File: src/rtl/concat_mult_add_grad_if.sv
`default_nettype none
// +------------------------------------------------------------------+
// | Module  : concat_mult_add_grad_if                                |
// | Brief   : Sample, error-output and gradient handshake bundle     |
// | Rev     : 1.0  initial release                                   |
// +------------------------------------------------------------------+
interface concat_mult_add_grad_if #(
  parameter int DATA_WIDTH  = 16,
  parameter int ACC_WIDTH   = 32,
  parameter int COUNT_WIDTH = 16
);
  logic                   in_valid;
  logic                   in_ready;
  logic                   in_last;
  logic [DATA_WIDTH-1:0]  delta;
  logic [DATA_WIDTH-1:0]  X;
  logic [DATA_WIDTH-1:0]  h_in;
  logic [DATA_WIDTH-1:0]  W0;
  logic [DATA_WIDTH-1:0]  W1;
  logic                   out_valid;
  logic                   out_ready;
  logic [DATA_WIDTH-1:0]  dx;
  logic [DATA_WIDTH-1:0]  dh;
  logic                   grad_valid;
  logic                   grad_ready;
  logic [ACC_WIDTH-1:0]   dW0;
  logic [ACC_WIDTH-1:0]   dW1;
  logic [ACC_WIDTH-1:0]   db;
  logic [COUNT_WIDTH-1:0] seq_len;
  logic                   ovf;

  modport master (
    output in_valid, in_last, delta, X, h_in, W0, W1, out_ready, grad_ready,
    input  in_ready, out_valid, dx, dh, grad_valid, dW0, dW1, db, seq_len, ovf
  );

  modport slave (
    input  in_valid, in_last, delta, X, h_in, W0, W1, out_ready, grad_ready,
    output in_ready, out_valid, dx, dh, grad_valid, dW0, dW1, db, seq_len, ovf
  );
endinterface
`default_nettype wire

File: src/rtl/concat_mult_add_grad.sv
`default_nettype none
// +------------------------------------------------------------------+
// | Module  : concat_mult_add_grad                                   |
// | Brief   : LSTM gate pre-activation backward pass: per-sample     |
// |           dx/dh and per-sequence dW0/dW1/db accumulation.        |
// |           GRAD_SAT_EN selects clamping instead of wrapping.      |
// | Rev     : 1.0  initial release                                   |
// +------------------------------------------------------------------+
module concat_mult_add_grad #(
  parameter int DATA_WIDTH  = 16,
  parameter int FRACT_WIDTH = 8,
  parameter int ACC_WIDTH   = 32,
  parameter int COUNT_WIDTH = 16
) (
  input  logic                  clk,
  input  logic                  rst_n,
  concat_mult_add_grad_if.slave bus
);

  localparam int PW = 2 * DATA_WIDTH;
  // Sum width wide enough that no accumulate step can wrap internally
  localparam int SW = ((ACC_WIDTH > PW) ? ACC_WIDTH : PW) + 1;

`ifdef GRAD_SAT_EN
  localparam logic [DATA_WIDTH-1:0] c_dat_max = {1'b0, {(DATA_WIDTH-1){1'b1}}};
  localparam logic [DATA_WIDTH-1:0] c_dat_min = {1'b1, {(DATA_WIDTH-1){1'b0}}};
  localparam logic [ACC_WIDTH-1:0]  c_acc_max = {1'b0, {(ACC_WIDTH-1){1'b1}}};
  localparam logic [ACC_WIDTH-1:0]  c_acc_min = {1'b1, {(ACC_WIDTH-1){1'b0}}};
`endif

  typedef enum logic [0:0] {
    RUN  = 1'b0,
    HOLD = 1'b1
  } state_t;

  state_t                 r_state;
  state_t                 w_state_nxt;
  logic                   w_in_ready;
  logic                   w_grad_valid;
  logic                   w_accept;
  logic                   w_grad_take;

  logic                   r_out_valid;
  logic [DATA_WIDTH-1:0]  r_dx;
  logic [DATA_WIDTH-1:0]  r_dh;
  logic [ACC_WIDTH-1:0]   r_acc [3];
  logic [COUNT_WIDTH-1:0] r_seq_len;
  logic                   r_ovf;

  logic signed [PW-1:0]   w_delta_x;
  logic [DATA_WIDTH-1:0]  w_opnd [4];
  logic signed [PW-1:0]   w_prod [4];
  logic signed [PW-1:0]   w_shift [4];
  logic [DATA_WIDTH-1:0]  w_res [2];
  logic [1:0]             w_res_ovf;
  logic [SW-1:0]          w_add [3];
  logic [ACC_WIDTH-1:0]   w_acc_nxt [3];
  logic [2:0]             w_acc_ovf;

  // Operand order: W0, W1 feed dx/dh; X, h_in feed dW0/dW1
  assign w_delta_x = {{DATA_WIDTH{bus.delta[DATA_WIDTH-1]}}, bus.delta};
  assign w_opnd[0] = bus.W0;
  assign w_opnd[1] = bus.W1;
  assign w_opnd[2] = bus.X;
  assign w_opnd[3] = bus.h_in;

  for (genvar j = 0; j < 4; j++) begin : g_prod
    logic signed [PW-1:0] w_opnd_x;
    assign w_opnd_x  = {{DATA_WIDTH{w_opnd[j][DATA_WIDTH-1]}}, w_opnd[j]};
    assign w_prod[j] = w_delta_x * w_opnd_x;
    assign w_shift[j] = w_prod[j] >>> FRACT_WIDTH;
  end

  for (genvar j = 0; j < 2; j++) begin : g_res
    logic [DATA_WIDTH-1:0] w_trunc;
    logic [PW-1:0]         w_back;
    assign w_trunc      = w_shift[j][DATA_WIDTH-1:0];
    assign w_back       = {{DATA_WIDTH{w_trunc[DATA_WIDTH-1]}}, w_trunc};
    assign w_res_ovf[j] = (w_back != w_shift[j]);
`ifdef GRAD_SAT_EN
    assign w_res[j] = !w_res_ovf[j] ? w_trunc
                    : (w_shift[j][PW-1] ? c_dat_min : c_dat_max);
`else
    assign w_res[j] = w_trunc;
`endif
  end

  assign w_add[0] = {{(SW-PW){w_shift[2][PW-1]}}, w_shift[2]};
  assign w_add[1] = {{(SW-PW){w_shift[3][PW-1]}}, w_shift[3]};
  assign w_add[2] = {{(SW-DATA_WIDTH){bus.delta[DATA_WIDTH-1]}}, bus.delta};

  for (genvar k = 0; k < 3; k++) begin : g_acc
    logic [SW-1:0]        w_sum;
    logic [SW-1:0]        w_back;
    logic [ACC_WIDTH-1:0] w_trunc;
    assign w_sum        = {{(SW-ACC_WIDTH){r_acc[k][ACC_WIDTH-1]}}, r_acc[k]} + w_add[k];
    assign w_trunc      = w_sum[ACC_WIDTH-1:0];
    assign w_back       = {{(SW-ACC_WIDTH){w_trunc[ACC_WIDTH-1]}}, w_trunc};
    assign w_acc_ovf[k] = (w_back != w_sum);
`ifdef GRAD_SAT_EN
    assign w_acc_nxt[k] = !w_acc_ovf[k] ? w_trunc
                        : (w_sum[SW-1] ? c_acc_min : c_acc_max);
`else
    assign w_acc_nxt[k] = w_trunc;
`endif
  end

  always_ff @(posedge clk or negedge rst_n) begin
    if (!rst_n) begin
      r_state <= RUN;
    end else begin
      r_state <= w_state_nxt;
    end
  end

  always_comb begin
    w_state_nxt  = r_state;
    w_in_ready   = 1'b0;
    w_grad_valid = 1'b0;
    case (r_state)
      RUN: begin
        w_in_ready = !r_out_valid || bus.out_ready;
        if (bus.in_valid && w_in_ready && bus.in_last) begin
          w_state_nxt = HOLD;
        end
      end
      HOLD: begin
        w_grad_valid = 1'b1;
        if (bus.grad_ready) begin
          w_state_nxt = RUN;
        end
      end
      default: w_state_nxt = RUN;
    endcase
  end

  assign w_accept    = bus.in_valid && w_in_ready;
  assign w_grad_take = w_grad_valid && bus.grad_ready;

  always_ff @(posedge clk or negedge rst_n) begin
    if (!rst_n) begin
      r_out_valid <= 1'b0;
      r_dx        <= '0;
      r_dh        <= '0;
      for (int k = 0; k < 3; k++) r_acc[k] <= '0;
      r_seq_len   <= '0;
      r_ovf       <= 1'b0;
    end else begin
      if (w_accept) begin
        r_out_valid <= 1'b1;
        r_dx        <= w_res[0];
        r_dh        <= w_res[1];
      end else if (bus.out_ready) begin
        r_out_valid <= 1'b0;
      end
      // Accept and gradient take are mutually exclusive (RUN vs HOLD)
      if (w_grad_take) begin
        for (int k = 0; k < 3; k++) r_acc[k] <= '0;
        r_seq_len <= '0;
        r_ovf     <= 1'b0;
      end else if (w_accept) begin
        for (int k = 0; k < 3; k++) r_acc[k] <= w_acc_nxt[k];
        if (r_seq_len != {COUNT_WIDTH{1'b1}}) begin
          r_seq_len <= r_seq_len + COUNT_WIDTH'(1);
        end
        if ((|w_res_ovf) || (|w_acc_ovf)) begin
          r_ovf <= 1'b1;
        end
      end
    end
  end

  assign bus.in_ready   = w_in_ready;
  assign bus.out_valid  = r_out_valid;
  assign bus.dx         = r_dx;
  assign bus.dh         = r_dh;
  assign bus.grad_valid = w_grad_valid;
  assign bus.dW0        = r_acc[0];
  assign bus.dW1        = r_acc[1];
  assign bus.db         = r_acc[2];
  assign bus.seq_len    = r_seq_len;
  assign bus.ovf        = r_ovf;

endmodule
`default_nettype wire

File: src/flat_wrapper.sv
// flat-port wrapper written by rule: the top's interface ports become plain ports
module concat_mult_add_grad_flat 
#(
  parameter int DATA_WIDTH  = 16,
  parameter int FRACT_WIDTH = 8,
  parameter int ACC_WIDTH   = 32,
  parameter int COUNT_WIDTH = 16
)
  (clk, rst_n, bus_in_valid, bus_in_last, bus_delta, bus_X, bus_h_in, bus_W0, bus_W1, bus_out_ready, bus_grad_ready, bus_in_ready, bus_out_valid, bus_dx, bus_dh, bus_grad_valid, bus_dW0, bus_dW1, bus_db, bus_seq_len, bus_ovf);
  concat_mult_add_grad_if #(.DATA_WIDTH(DATA_WIDTH), .ACC_WIDTH(ACC_WIDTH), .COUNT_WIDTH(COUNT_WIDTH)) bus_i ();
  input  logic clk;
  input  logic rst_n;
  input wire logic [$bits(bus_i.in_valid)-1:0] bus_in_valid;
  input wire logic [$bits(bus_i.in_last)-1:0] bus_in_last;
  input wire logic [$bits(bus_i.delta)-1:0] bus_delta;
  input wire logic [$bits(bus_i.X)-1:0] bus_X;
  input wire logic [$bits(bus_i.h_in)-1:0] bus_h_in;
  input wire logic [$bits(bus_i.W0)-1:0] bus_W0;
  input wire logic [$bits(bus_i.W1)-1:0] bus_W1;
  input wire logic [$bits(bus_i.out_ready)-1:0] bus_out_ready;
  input wire logic [$bits(bus_i.grad_ready)-1:0] bus_grad_ready;
  output wire logic [$bits(bus_i.in_ready)-1:0] bus_in_ready;
  output wire logic [$bits(bus_i.out_valid)-1:0] bus_out_valid;
  output wire logic [$bits(bus_i.dx)-1:0] bus_dx;
  output wire logic [$bits(bus_i.dh)-1:0] bus_dh;
  output wire logic [$bits(bus_i.grad_valid)-1:0] bus_grad_valid;
  output wire logic [$bits(bus_i.dW0)-1:0] bus_dW0;
  output wire logic [$bits(bus_i.dW1)-1:0] bus_dW1;
  output wire logic [$bits(bus_i.db)-1:0] bus_db;
  output wire logic [$bits(bus_i.seq_len)-1:0] bus_seq_len;
  output wire logic [$bits(bus_i.ovf)-1:0] bus_ovf;
  assign bus_i.in_valid = bus_in_valid;
  assign bus_i.in_last = bus_in_last;
  assign bus_i.delta = bus_delta;
  assign bus_i.X = bus_X;
  assign bus_i.h_in = bus_h_in;
  assign bus_i.W0 = bus_W0;
  assign bus_i.W1 = bus_W1;
  assign bus_i.out_ready = bus_out_ready;
  assign bus_i.grad_ready = bus_grad_ready;
  assign bus_in_ready = bus_i.in_ready;
  assign bus_out_valid = bus_i.out_valid;
  assign bus_dx = bus_i.dx;
  assign bus_dh = bus_i.dh;
  assign bus_grad_valid = bus_i.grad_valid;
  assign bus_dW0 = bus_i.dW0;
  assign bus_dW1 = bus_i.dW1;
  assign bus_db = bus_i.db;
  assign bus_seq_len = bus_i.seq_len;
  assign bus_ovf = bus_i.ovf;
  concat_mult_add_grad #(.DATA_WIDTH(DATA_WIDTH), .FRACT_WIDTH(FRACT_WIDTH), .ACC_WIDTH(ACC_WIDTH), .COUNT_WIDTH(COUNT_WIDTH)) u_core (.clk(clk), .rst_n(rst_n), .bus(bus_i));
endmodule
File: config.mk
export PLATFORM = ihp-sg13g2
export DESIGN_NAME = concat_mult_add_grad_flat
export DESIGN_NICKNAME = d
export VERILOG_FILES = /design/src/rtl/concat_mult_add_grad_if.sv /design/src/rtl/concat_mult_add_grad.sv /design/src/flat_wrapper.sv
export SDC_FILE = /design/constraint.sdc
export NUM_CORES = 2
export LEC_CHECK = 0
export BUFFER_PORTS_ARGS = -buffer_cell sg13g2_buf_2
export CAP_MARGIN = 10
export CORE_MARGIN = 22
export CORE_UTILIZATION = 45
export CTS_CLUSTER_DIAMETER = 40
export CTS_CLUSTER_SIZE = 5
export DETAILED_ROUTE_END_ITERATION = 6
export PLACE_DENSITY = 0.64
export SLEW_MARGIN = 20
export SYNTH_ARGS = -nofsm -noshare
export SYNTH_HDL_FRONTEND = slang
export SYNTH_SLANG_ARGS = --single-unit
File: constraint.sdc
create_clock -name clk -period 7.64 [get_ports clk]
set_input_delay 1.146 -clock clk [delete_from_list [all_inputs] [get_ports clk]]
set_output_delay 1.146 -clock clk [all_outputs]
set_load 0.02 [all_outputs]
Word-level counts from Yosys, hierarchy flattened
Cells that the tools add are included.
{"block": "op_classes", "n_addsub": 4, "multipliers": 4, "n_eq_ne": 6, "mux": 15, "n_bitwise": 1, "n_reduce_logical": 15}
{"op": "$mux 96", "count": 2}
{"op": "$mul 16x16->32", "count": 4}
{"op": "$add 32x24->33", "count": 2}
{"op": "$mux 16", "count": 3}
{"op": "$add 32x16->33", "count": 1}
{"op": "$ne 16x16->1", "count": 2}
{"op": "$add 16x1->16 const B", "count": 1}
{"op": "$ne 16x16->1 const B", "count": 1}
{"op": "$mux 1", "count": 9}
{"op": "$reduce_bool 2->1", "count": 4}
{"op": "$logic_and 1x1->1", "count": 4}
{"op": "$reduce_and 2->1", "count": 2}
{"op": "$ne 1x1->1", "count": 3}
{"op": "$reduce_or 3->1", "count": 1}
{"op": "$logic_or 1x1->1", "count": 2}
{"op": "$pmux 1 s2", "count": 1}
{"op": "$reduce_or 2->1", "count": 1}
{"op": "$logic_not 1->1", "count": 1}
{"op": "$not 1->1", "count": 1}
{"block": "word_totals", "register_bits": 147, "inputBits": 86, "out_inout_bits": 148, "word_cells": 54}

Longest topological paths before layout
{"block": "depth", "ltp_word": 8, "mapped_depth": 54, "ltp_nobuf": 36}

Worst setup path after synthesis
Ideal clock, no wire load.
{"block": "synth_path", "path_type": "input-to-reg", "start": "input bus_h_in[5]", "end": "register u_core.r_ovf, in the netlist u_core.bus.ovf", "setup_ns": 0.119, "arrival_ns": 6.281, "required_ns": 7.521, "setup_slack_ns": 1.240, "path_stages": 50, "path_buffers": 14, "cell_sequence": "buf_8 nand2_2 buf_8 o21ai_1 and2_1 buf_4 xnor2_1 xor2_1 buf_2 mux2_1 buf_2 a221oi_1 nor4_1 or3_1 buf_1 or2_1 buf_2 nand4_1 (+14 left out) buf_4 nor3_2 o21ai_1 buf_4 a221oi_1 o21ai_1 a21o_2 a21oi_2 o21ai_1 a21oi_2 o21ai_1 a21oi_1 o21ai_1 a21oi_1 buf_4 or4_1 a21o_1 a21o_1"}
{"block": "synth_via", "elab_chain_len": 7}
{"item": "start: declaration", "line": "flat_wrapper.sv:17", "rtl": "input wire logic [$bits(bus_i.h_in)-1:0] bus_h_in;"}
{"item": "$mul 16x16->32", "line": "concat_mult_add_grad.sv:70", "rtl": "assign w_prod[j] = w_delta_x * w_opnd_x;"}
{"item": "$add 32x24->33", "line": "concat_mult_add_grad.sv:96", "rtl": "assign w_sum = {{(SW-ACC_WIDTH){r_acc[k][ACC_WIDTH-1]}}, r_acc[k]} + w_add[k];"}
{"item": "$ne 1x1->1", "line": "concat_mult_add_grad.sv:99", "rtl": "assign w_acc_ovf[k] = (w_back != w_sum);"}
{"item": "$reduce_or 3->1", "line": "concat_mult_add_grad.sv:166", "rtl": "if ((|w_res_ovf) || (|w_acc_ovf)) begin"}
{"item": "$logic_or 1x1->1", "line": "concat_mult_add_grad.sv:166"}
{"item": "$reduce_bool 2->1 (no line)"}
{"item": "$reduce_and 2->1 (no line)"}
{"item": "end signal: assignment", "line": "concat_mult_add_grad.sv:147", "rtl": "r_ovf <= 1'b0;"}
{"item": "end signal: assignment", "line": "concat_mult_add_grad.sv:160", "rtl": "r_ovf <= 1'b0;"}
{"item": "end signal: assignment", "line": "concat_mult_add_grad.sv:167", "rtl": "r_ovf <= 1'b1;"}
{"item": "end: declaration", "line": "concat_mult_add_grad.sv:48", "rtl": "logic r_ovf;"}
Every way passes these cells.
A chain may end at the register's enable or synchronous reset.

Final worst setup path
{"block": "layout_path", "start": "input bus_delta[6]", "end": "register u_core.r_ovf, in the netlist u_core.bus.ovf"}
{"block": "layout_via", "elab_chain_len": 7, "word_cells_on_any_way": 17, "classes_between": "3 x add/sub; 4 x mul; 5 x eq/ne; 5 x reduce/logical"}
{"item": "start: declaration", "line": "flat_wrapper.sv:15", "rtl": "input wire logic [$bits(bus_i.delta)-1:0] bus_delta;"}
{"item": "$mul 16x16->32", "line": "concat_mult_add_grad.sv:70"}
{"item": "$add 32x24->33", "line": "concat_mult_add_grad.sv:96"}
{"item": "$ne 1x1->1", "line": "concat_mult_add_grad.sv:99"}
{"item": "$reduce_or 3->1", "line": "concat_mult_add_grad.sv:166"}
{"item": "$logic_or 1x1->1 (*)", "line": "concat_mult_add_grad.sv:166"}
{"item": "$reduce_bool 2->1 (no line) (*)"}
{"item": "$reduce_and 2->1 (no line) (*)"}
Every way passes the cells marked *; elsewhere a longest branch is shown, timed or not.

==> flow_results.org <==
** Outcome
- Result of the run :: complete, but fails checks
- The checks that failed: fanout limit.

** Synthesis
- After synthesis the cells add up to 0.115 mm².
- Dominant synthesized flop cell :: sg13g2_dfrbpq_1
- In the synthesized netlist, mux cells make up 1.25% of the area.
- After technology mapping, the gate count stands at 10.8k.
- Xor and xnor area share after synthesis :: 27.7%
- After synthesis, the largest family of logic cells by area is simple AND/OR/NAND/NOR gates.
- Most used standard cells in the synthesized netlist :: sg13g2_nand2_1, sg13g2_xnor2_1, sg13g2_o21ai_1
- Synth top area share :: 21.2%
- After synthesis, flip-flops and latches occupy 6.28% of the total area.
- The average instance in the mapped netlist occupies 10.6 µm².
- Net count of the mapped netlist :: 10.9k
- Number of flip-flops and latches in the synthesized netlist :: 147
- The synthesized netlist devotes 20.4% of its cell area to compound gates.
- In the post-synthesis netlist, the biggest area contributors are sg13g2_xnor2_1, sg13g2_nand2_1, sg13g2_o21ai_1.
- Most repeated cell in the gate-level netlist after synthesis :: sg13g2_nand2_1
- For this run, the number of Yosys warnings is 1.
- The synthesized netlist devotes 31.5% of its cell area to simple gates.
- The biggest area contributor in the post-synthesis netlist is sg13g2_xnor2_1.
- Count of different cell masters after synthesis :: 39

** Timing
- Final-report hold violation count :: 0
- Setup repair after global routing could not meet its margin everywhere.
- Across all setup checks in the final design, the least slack found is 287 ps.
- Headroom to the max-slew limit came out at 73.2%.
- Hold timing on the final database bottoms out at a slack of 281 ps.
- Setup violations, final :: 0
- Fin crit share :: 96.2%
- Slew at the pin with the worst max-slew slack :: 672 ps
- Max-fanout violation count :: 1
- Highest Clock Rate :: 136 MHz
- The worst path in the final design needs a cycle of 7350 ps, including I/O delays and setup.
- Setup total negative slack :: 0 ps
- Pins over their slew limit :: 0
- Post-Route Skew :: 47.4 ps

** Floorplanning
- After floorplanning, the core was divided into 133 placement rows.
- Measured along the x axis, the die boundary spans 549 µm.
- The total area inside the core boundary comes to 0.254 mm².
- Die Span Y :: 549 µm
- Area of the die :: 0.301 mm²
- Number of I/O pins :: 234
- Once the floorplan was initialized, standard cells occupied 45.2% of the core.
- The flow inserted 0 tap cells.

** CTS
- TritonCTS built the clock tree.
- At the later pin of the worst-skew pair, clock insertion delay measures 350 ps.
- Maximum root-to-sink buffer count :: 3
- Clock-pin slew was measured on the worst setup and hold paths at 20 ps.
- Number of buffers inserted during clock tree synthesis :: 49
- Clock net sink count :: 147
- The H-tree was split into 5 levels.
- In this run, post-CTS hold repair placed 0 buffers.
- Master cell of the clock root buffer :: sg13g2_buf_16

** Routing
- Count of antenna-violating nets left after detailed routing :: 0
- In the routed design, unresolved DRC markers number 0.
- Via count :: 67.5k
- Routed length on Metal3 :: 124 mm
- Post-Route WL :: 281 mm
- Dividing the detail-routed wire length by the instance count gives 26.6 µm.
- After detailed routing, the Metal4 layer carries 19.0 mm of wire.
- Number of detailed-routing iterations run before antenna repair :: 5
- Via density per instance :: 6.40
- Metal2 wire length :: 138 mm
- For this block, the initial DRC count from the detailed router was 4525.

** Setup path
- The worst setup path is captured at a register.
- In this design, the largest share of critical-path delay is due to simple AND/OR/NAND/NOR gates.
- Max stage delay cell, worst path :: sg13g2_nand4_1
- STA classifies the critical path startpoint as an input port.
- The cell that appears most often on the critical path is sg13g2_o21ai_1.
- Class of the most critical setup path :: input port to register
- Largest fanout on the critical path :: 8
- Largest stage delay, worst path :: 390 ps
- Data required, critical path :: 7860 ps
- The number of buffers and inverters on the critical path is 6.
- Worst endpoint data arrival time :: 7570 ps

** GRT
- For this run the aggregate overflow at the end of global routing stands at 0.
- Entering global routing, the biggest net connects 17 pins.
- Number of antenna violations at the first check in global routing :: 4
- Number of global-route vias before repair :: 62.4k
- First-pass GRT wire length :: 424 mm
- Total routing resource utilization after global routing :: 11.6%

** Final layout
- Fin area :: 0.112 mm²
- Compared with the post-synthesis result, the final layout area differs by -2.38%.
- In the final layout, the share of cells above drive strength 1 is 4.07%.
- Number of fill cells in the layout :: 16.6k
- Net total in the final layout :: 10.6k

** Placement
- Routability-driven placement finished with a final weighted congestion of 0.526.
- Buffers placed on the I/O ports in this run total 233.
- Dpl cell area :: 0.109 mm²
- After legalization and detailed placement, the total HPWL measured 238 mm.
- Worst slack after detailed placement :: -319 ps

** Min path
- In this run the worst hold path is classified as register to register.

** Run
- Number of max-cap violations :: 0
cell families after synthesis:
family / count (synthesis)
AND/OR/NAND/NOR: 4385
AO/OA/AOI/OAI: 2372
XOR/XNOR: 2190
buffers and inverters: 1599
flip-flops: 147
multiplexers: 79
worst reg2reg max path: cells and delay by family, from the launching register on:
family,cells,stage delay [ps]
AOI/OAI and AO/OA,23,2970
buffers and inverters,1,180
DFF,1,270
and+or+nand+nor,13,1780
path summary, 6_finish.rpt:
kind / from / end / slack (ps) / cells past startpoint
setup / recovery: bus_delta[6] / u_core.bus.ovf$_DFFE_PN0P_ / 290 / 42
hold / removal: u_core.bus.dx[4]$_DFFE_PN0P_ / u_core.bus.dx[4]$_DFFE_PN0P_ / 280 / 2
setup reg to reg: u_core.bus.db[1]$_DFFE_PN0P_ / u_core.bus.ovf$_DFFE_PN0P_ / 2300 / 37
hold reg to reg: u_core.bus.dx[4]$_DFFE_PN0P_ / u_core.bus.dx[4]$_DFFE_PN0P_ / 280 / 2
max in group asynchronous: rst_n / u_core.bus.dx[12]$_DFFE_PN0P_ / 5070 / 6
min in group asynchronous: rst_n / u_core.bus.dh[2]$_DFFE_PN0P_ / 1160 / 1
cell type report:
class / count / area (µm²) / area share, %
inverter: 304 / 1660 / 1.48
clock inverter: 13 / 70.8 / 0.0632
antenna: 2 / 10.9 / 0.00973
multi-input combinational: 9026 / 92800 / 82.9
sequential: 147 / 7200 / 6.43
clock buffer: 49 / 2220 / 1.99
timing repair buffer: 1007 / 7970 / 7.12
stage by stage:
stage                     util (%)  cells
after CTS                     44.0  10502
after floorplan                  -  10772
after global placement        43.1  10440
after global routing          44.1  10548
final                         44.1  10548
after detailed placement      43.1  10440
placed cells by master (no fill, tap or decap), types with 232 or more instances in the layout:
| cell type | Yosys | final |
|---|---|---|
| sg13g2_nand2_1 | 1846 | 1846 |
| sg13g2_xnor2_1 | 1674 | 1674 |
| sg13g2_o21ai_1 | 1191 | 1191 |
| sg13g2_nor2_1 | 820 | 820 |
| sg13g2_buf_1 | 817 | 698 |
| sg13g2_a21oi_1 | 614 | 613 |
| sg13g2_xor2_1 | 516 | 516 |
| sg13g2_and2_1 | 370 | 370 |
| sg13g2_inv_1 | 301 | 314 |
| sg13g2_buf_2 | 249 | 300 |
| sg13g2_or2_1 | 290 | 290 |
| sg13g2_a21o_1 | 232 | 232 |
sequential cells by signal, indices dropped and copies added, names as in the netlist:
register,flops
u_core.bus.dW0,32
u_core.bus.dW1,32
u_core.bus.db,32
u_core.bus.dh,16
u_core.bus.dx,16
u_core.bus.out_valid,1
u_core.bus.ovf,1
u_core.bus.seq_len,16
u_core.r_state,1
metal layers:
metal	up-vias	global-route usage (%)	part of all wire, %
Metal5	-	0	0.069
Metal4	24	0.595	6.8
Metal3	2620	18.7	44
Metal2	30577	28.0	49
Metal1	34315	-	-
what timing repair did:
item	CTS	global route
gates resized for setup	0	12
endpoints found under the setup margin	0	18
setup buffers	0	44
Power is not shown: default switching activity piles up to over one toggle a cycle in this logic, so the estimate is an artifact.
